--- config.mk ---
export PLATFORM = ihp-sg13g2
export DESIGN_NAME = parity_serial_tx
export DESIGN_NICKNAME = d
export VERILOG_FILES = /design/src/rtl/parity_serial_tx.sv
export SDC_FILE = /design/constraint.sdc
export NUM_CORES = 1
export LEC_CHECK = 0
export BUFFER_PORTS_ARGS = -buffer_cell sg13g2_buf_2
export CORE_AREA = 20 20 83 86
export CTS_CLUSTER_DIAMETER = 150
export DETAILED_ROUTE_END_ITERATION = 10
export DIE_AREA = 0 0 103 106
export PLACE_DENSITY = 0.7
export SLEW_MARGIN = 10
export SYNTH_ARGS = -nofsm -noshare
export SYNTH_HDL_FRONTEND = slang
export SYNTH_SLANG_ARGS = --single-unit
--- constraint.sdc ---
create_clock -name clk -period 0.9 [get_ports clk]
set_clock_uncertainty 0.1 [all_clocks]
set_input_delay 0.09 -clock clk [delete_from_list [all_inputs] [get_ports clk]]
set_output_delay 0.09 -clock clk [all_outputs]
set_load 0.005 [all_outputs]
--- src/rtl/parity_serial_tx.sv ---
// Serial transmitter for parity-protected words.
// Each frame is start(0), data LSB first, parity, stop(1); every bit is held CLKS_PER_BIT cycles.
module parity_serial_tx #(
    parameter int WIDTH        = 4,
    parameter int CLKS_PER_BIT = 4,
    parameter int ODD_PARITY   = 0
) (
    input  logic             clk,
    input  logic             rst_n,
    input  logic [WIDTH-1:0] data_in,
    input  logic             valid_in,
    output logic             ready_out,
    output logic             tx_out,
    output logic             tx_busy,
    output logic             done
);

    // state  | meaning
    // IDLE   | line high, ready for a word
    // START  | start bit (0)
    // DATA   | data bits, LSB first
    // PARITY | parity bit
    // STOP   | stop bit (1), done pulses on exit
    localparam int CW = (CLKS_PER_BIT > 1) ? $clog2(CLKS_PER_BIT) : 1;
    localparam int BW = (WIDTH > 1) ? $clog2(WIDTH) : 1;
    localparam logic [CW-1:0] CLK_LAST = CW'(CLKS_PER_BIT - 1);
    localparam logic [BW-1:0] BIT_LAST = BW'(WIDTH - 1);

    typedef enum logic [2:0] {IDLE, START, DATA, PARITY, STOP} state_t;

    state_t            state_q;
    logic [WIDTH-1:0]  shift_q;
    logic [WIDTH-1:0]  shift_d;
    logic              par_q;
    logic [CW-1:0]     clk_cnt_q;
    logic [BW-1:0]     bit_cnt_q;
    logic              tx_q;
    logic              ready_q;
    logic              busy_q;
    logic              done_q;
    logic              bit_end;

    assign bit_end = (clk_cnt_q == CLK_LAST);
    assign shift_d = shift_q >> 1;

    // Outputs are computed from the next state so they are plain flop outputs.
    always_ff @(posedge clk or negedge rst_n) begin
        if (!rst_n) begin
            state_q   <= IDLE;
            shift_q   <= '0;
            par_q     <= 1'b0;
            clk_cnt_q <= '0;
            bit_cnt_q <= '0;
            tx_q      <= 1'b1;
            ready_q   <= 1'b1;
            busy_q    <= 1'b0;
            done_q    <= 1'b0;
        end else begin
            done_q <= 1'b0;
            if (state_q != IDLE) begin
                clk_cnt_q <= bit_end ? '0 : clk_cnt_q + CW'(1);
            end
            case (state_q)
                IDLE: begin
                    if (valid_in) begin
                        shift_q <= data_in;
                        par_q   <= (ODD_PARITY != 0) ? ~^data_in : ^data_in;
                        state_q <= START;
                        tx_q    <= 1'b0;
                        ready_q <= 1'b0;
                        busy_q  <= 1'b1;
                    end
                end
                START: begin
                    if (bit_end) begin
                        state_q <= DATA;
                        tx_q    <= shift_q[0];
                    end
                end
                DATA: begin
                    if (bit_end) begin
                        if (bit_cnt_q == BIT_LAST) begin
                            bit_cnt_q <= '0;
                            state_q   <= PARITY;
                            tx_q      <= par_q;
                        end else begin
                            bit_cnt_q <= bit_cnt_q + BW'(1);
                            shift_q   <= shift_d;
                            tx_q      <= shift_d[0];
                        end
                    end
                end
                PARITY: begin
                    if (bit_end) begin
                        state_q <= STOP;
                        tx_q    <= 1'b1;
                    end
                end
                STOP: begin
                    if (bit_end) begin
                        state_q <= IDLE;
                        tx_q    <= 1'b1;
                        ready_q <= 1'b1;
                        busy_q  <= 1'b0;
                        done_q  <= 1'b1;
                    end
                end
                default: begin
                    state_q <= IDLE;
                    tx_q    <= 1'b1;
                    ready_q <= 1'b1;
                    busy_q  <= 1'b0;
                end
            endcase
        end
    end

    assign ready_out = ready_q;
    assign tx_out    = tx_q;
    assign tx_busy   = busy_q;
    assign done      = done_q;

endmodule

# After elaboration in Yosys (flattened, before gate mapping)
# Index checks and enable logic that the tools add are counted.
dict set report classes {
  n_mux 25
  reduce_logical 12
  n_bitwise 1
  n_addsub 2
  n_eq_ne 14
}
# op count
set ops {}
lappend ops {{2-to-1 mux 3 bit} 6}
lappend ops {{one-hot mux 3 bit (5 select lines)} 1}
lappend ops {{inequality test 2 bit, second input constant} 7}
lappend ops {{2-to-1 mux 4 bit} 3}
lappend ops {{2-to-1 mux 1 bit} 9}
lappend ops {{one-hot mux 4 bit (2 select lines)} 1}
lappend ops {{AND reduction 4 bit} 2}
lappend ops {{== test 3 x 2 -> 1 bit, second input constant} 2}
lappend ops {{one-hot mux 1 bit (3 select lines)} 2}
lappend ops {{AND reduction 6 bit} 1}
lappend ops {{adder 2 x 1 -> 2 bit, second input constant} 2}
lappend ops {{== test 2 bit, second input constant} 2}
lappend ops {{2-to-1 mux 2 bit} 2}
lappend ops {{one-hot mux 1 bit (4 select lines)} 1}
lappend ops {{AND reduction 2 bit} 2}
lappend ops {{parity 4 bit} 1}
lappend ops {{== test 3 x 1 -> 1 bit, second input constant} 1}
lappend ops {{== test 3 bit, second input constant} 1}
lappend ops {{zero test 3 bit} 1}
lappend ops {{AND reduction 3 bit} 1}
lappend ops {{nonzero test 3 bit} 1}
lappend ops {{OR reduction 3 bit} 1}
lappend ops {{inequality test 2 x 1 -> 1 bit, second input constant} 1}
lappend ops {{nonzero test 2 bit} 1}
lappend ops {{other kinds (2)} 2}
dict set report totals {
  input_bits 7
  register_bits 16
}

# Longest topological paths before layout
dict set report logic_depth {
  ltp_word 4
  mapped_depth 5
  mapped_depth_nobuf 4
}

# Worst setup path after synthesis
# No wires, ideal clock.
dict set report synth_timing {
  path_type {register to register}
  startpoint {reg state_q[0]}
  endpoint {reg state_q[0]}
  period_less_slack_ps 965
  path_slack_ps -65
  arrival_ps 743
  setup_ps 122
  path_stages_with_launch 5
  cell_sequence {dfrbpq_1 > or2_2 > nor2_2 > a22oi_1 > mux2_1}
}
dict set report synth_between {
  elab_chain_len 3
  elab_cells_between_ends 13
}
# element line_no
set synth_lines {}
lappend synth_lines {{from (decl)} 31} ;# state_t state_q;
lappend synth_lines {{from (signal assigned)} 49} ;# state_q <= IDLE;
lappend synth_lines {{from (signal assigned)} 68} ;# state_q <= START;
lappend synth_lines {{from (signal assigned)} 76} ;# state_q <= DATA;
lappend synth_lines {{== test 3 x 2 -> 1 bit, or another cell as far along} 63} ;# case (state_q)
lappend synth_lines {{inequality test 2 bit (no source line)} n/a}
lappend synth_lines {{AND reduction 6 bit (no source line)} n/a}
# Parallel ways exist; a longest one is shown, timed or not.
# A chain may end at the register's enable or synchronous reset.

# Final worst setup path
dict set report layout_timing {
  startpoint {reg state_q[1]}
  endpoint {reg state_q[0]}
}
# The elaborated chain is that of the path after synthesis.

==> metrics.md <==
| Metric | Value |
|---|---|
| Core footprint | `3770 um2` |
| Antenna viol nets, final | `0` |
| Fraction of the yosys area taken by sequential cells | `0.537` |
| Max Cap Violations | `0` |
| List of most frequent post-synthesis cells | `dfrbpq_1 (16), mux2_1 (10), xnor2_1 (7)` |
| Non-Filler Instances | `123` |
| Final period util | `1.10` |
| DP Wirelength | `2000 um` |
| Initial Utilization | `0.387` |
| Final hold vios | `0` |
| Total grt overflow | `0` |
| Failing checks | `setup timing` |
| Post-synthesis mux area share | `0.124` |
| Final Max Tran Viols | `0` |
| Worst setup SP type | `register` |
| Clock slew seen by the registers of the worst setup and hold paths | `0.05 ns` |
| CTS HTree Levels | `2` |
| Area leader, netlist | `dfrbpq_1` |
| XOR/XNOR Fraction of Synth Area | `0.0896` |
| Max Fclk | `1.01 GHz` |
| Tmin final | `0.986 ns` |
| Top post-synthesis cells by area | `dfrbpq_1 (54%), mux2_1 (12%), xnor2_1 (7.0%), nand4_1 (3.0%), o21ai_1 (2.5%)` |
| Share of cells above drive strength 1 | `0.350` |
| P_leak | `126 nW` |
| Main combinational cell family by area after synthesis | `simple AND/OR/NAND/NOR gates` |
| Number of global-route vias before repair | `671` |
| YS warnings | `1` |
| DRT Pass-1 Iters | `4` |
| Register bit total from synthesis | `16` |
| Wl on Metal2 | `1590 um` |
| Max IR drop VDD | `16.0 mV` |
| Most common cell in the synthesized netlist | `dfrbpq_1` |
| Via/cell ratio | `5.41` |
| Fin util | `0.513` |
| Pwr Density | `1730 nW/um2` |
| Die area | `10900 um2` |
| Number of buffers added on ports | `10` |
| Worst path required time | `0.86 ns` |
| Post-synthesis cell area | `1460 um2` |
| Final WL | `2700 um` |
| First-pass GRT wire length | `4290 um` |
| P&R area growth vs syn | `32.7%` |
| Unrepaired setup endpoints after global routing | `true` |
| Synth Instances | `73` |
| Final WS setup | `-0.0857 ns` |
| All-layer global routing usage | `0.0380` |
| Arrival @ worst endpoint | `0.95 ns` |
| Critical path class | `reg2reg` |
| Status | `complete, but fails checks` |
| Complex-gate fraction of the synthesized area | `0.0708` |
| I/O pins | `11` |
| # fillers | `219` |
| Worst hold path type | `in2reg` |
| Routability Congestion | `0.499` |
| Clock Latency Late Sink | `0.19 ns` |
| Max-fanout violation count | `0` |
| Metal4 WL | `98 um` |
| Total clock sinks | `16` |
| Vert. Die Dim | `106 um` |
| Max-slew headroom | `0.907` |
| Initial DRC count | `73` |
| Ant diodes | `0` |
| Final setup viols | `11` |
| Setup_tns | `-0.537 ns` |
| Simple-gate area share of the yosys netlist | `0.137` |
| Worst-Margin Slew | `0.233 ns` |
| CP endpoint kind | `register` |
| Dpl cells | `109` |
| Pin count of the biggest net entering global routing | `9` |
| Top-area cell type share of the netlist area | `0.537` |
| CP Max Fanout | `3` |
| Longest Clk Path Bufs | `2` |
| Layout net count | `129` |
| DR WL/cell | `22.0 um` |
| Chip width | `103 um` |
| Clock tree from TritonCTS | `built` |
| Vias | `666` |
| Tapcell count | `0` |
| # DRC | `0` |
| Syn Area/Cell | `20.0 um2` |
| FP Rows | `16` |
| Initial antenna violation count | `0` |
| Ys flop type | `dfrbpq_1` |
| Metal3 wire len | `1020 um` |
| Cts bufs inserted | `5` |
| Post-Syn Nets | `80` |
| Cell variety after synth | `23` |
| Root Driver | `buf_2` |
[critical path: stages (launching register included)]
cell      delay (ns)
dfrbpq_2        0.21
buf_8           0.08
nor2_2          0.06
xnor2_1         0.07
a22oi_1         0.15
mux2_1          0.19
[report_power, final]
part / internal [W] / total [W] / switching (W)
clock: 0.000147 / 0.000305 / 0.000158
sequential: 0.00143 / 0.00156 / 0.000129
combinational: 0.000849 / 0.00149 / 0.000642
[through the flow]
step / total power (W) / hold slack [ns] / setup WS, ns / cell area, um2
global placement: 0.00274 / 0.191 / -0.0890 / 1730
global route: 0.00355 / 0.0561 / -0.128 / 1940
detailed placement: 0.00279 / 0.195 / -0.108 / 1730
finish: 0.00336 / 0.0498 / -0.0857 / 1940
CTS: 0.00327 / 0.0485 / -0.0740 / 1900
floorplan: 0.00236 / 0.0870 / -0.0450 / 1470
[final cells by class]
| type | count | area [um2] | area share |
|---|---|---|---|
| repair buffers | 44 | 403 | 0.208 |
| clock buffers | 8 | 67.1 | 0.0347 |
| inverters | 5 | 27.2 | 0.0141 |
| flip-flops and latches | 16 | 793 | 0.410 |
| multi-input cells | 50 | 646 | 0.334 |
[timing repair]
action / in CTS / in global routing
pin swaps: 7 / 3
resized for setup: 9 / 9
endpoints found under the setup margin: 11 / 16
hold buffers: 0 / 0
hold endpoints to repair: 0 / 0
setup buffers: 8 / 2
[per-layer routing]
layer,track usage,up-vias,part of all wire
Metal5,0,-,0
Metal3,0.0497,12,0.38
Metal4,0.00368,0,0.036
Metal1,-,365,-
Metal2,0.108,289,0.59
[path summary, 6_finish.rpt]
check | cells past startpoint | startpoint | slack (ns) | to
max in group asynchronous | 2 | rst_n | 0.44 | clk_cnt_q[1]
min | 3 | valid_in | 0.05 | ready_out
min in group asynchronous | 2 | rst_n | 0.12 | bit_cnt_q[1]
max reg2reg | 5 | state_q[1] | -0.09 | state_q[0]
min reg2reg | 2 | ready_out | 0.21 | ready_out
max | 5 | state_q[1] | -0.09 | state_q[0]
[placed cells by master (no fill, tap or decap), drive strengths merged, types with 4 or more instances in the layout]
| master | instances |
|---|---|
| nand2 | 4 |
| buf | 52 |
| mux2 | 10 |
| nand4 | 4 |
| o21ai | 4 |
| xnor2 | 7 |
| inv | 5 |
| dfrbpq | 16 |
| nor2 | 4 |
[state kept, by name, summed over array words and instances (netlist names)]
| register | flops |
|---|---|
| bit_cnt_q | 2 |
| clk_cnt_q | 2 |
| done | 1 |
| par_q | 1 |
| ready_out | 1 |
| shift_q | 4 |
| state_q | 3 |
| tx_busy | 1 |
| tx_out | 1 |
[kinds of logic (layout without fill, tap and decap cells)]
| group | after synthesis | in the layout |
|---|---|---|
| AND/OR/NAND/NOR | 21 | 21 |
| flip-flops | 16 | 16 |
| AO/OA/AOI/OAI | 10 | 10 |
| multiplexers | 10 | 10 |
| XOR/XNOR | 9 | 9 |
| buffers and inverters | 7 | 57 |
(Power assumes the default switching activity.)
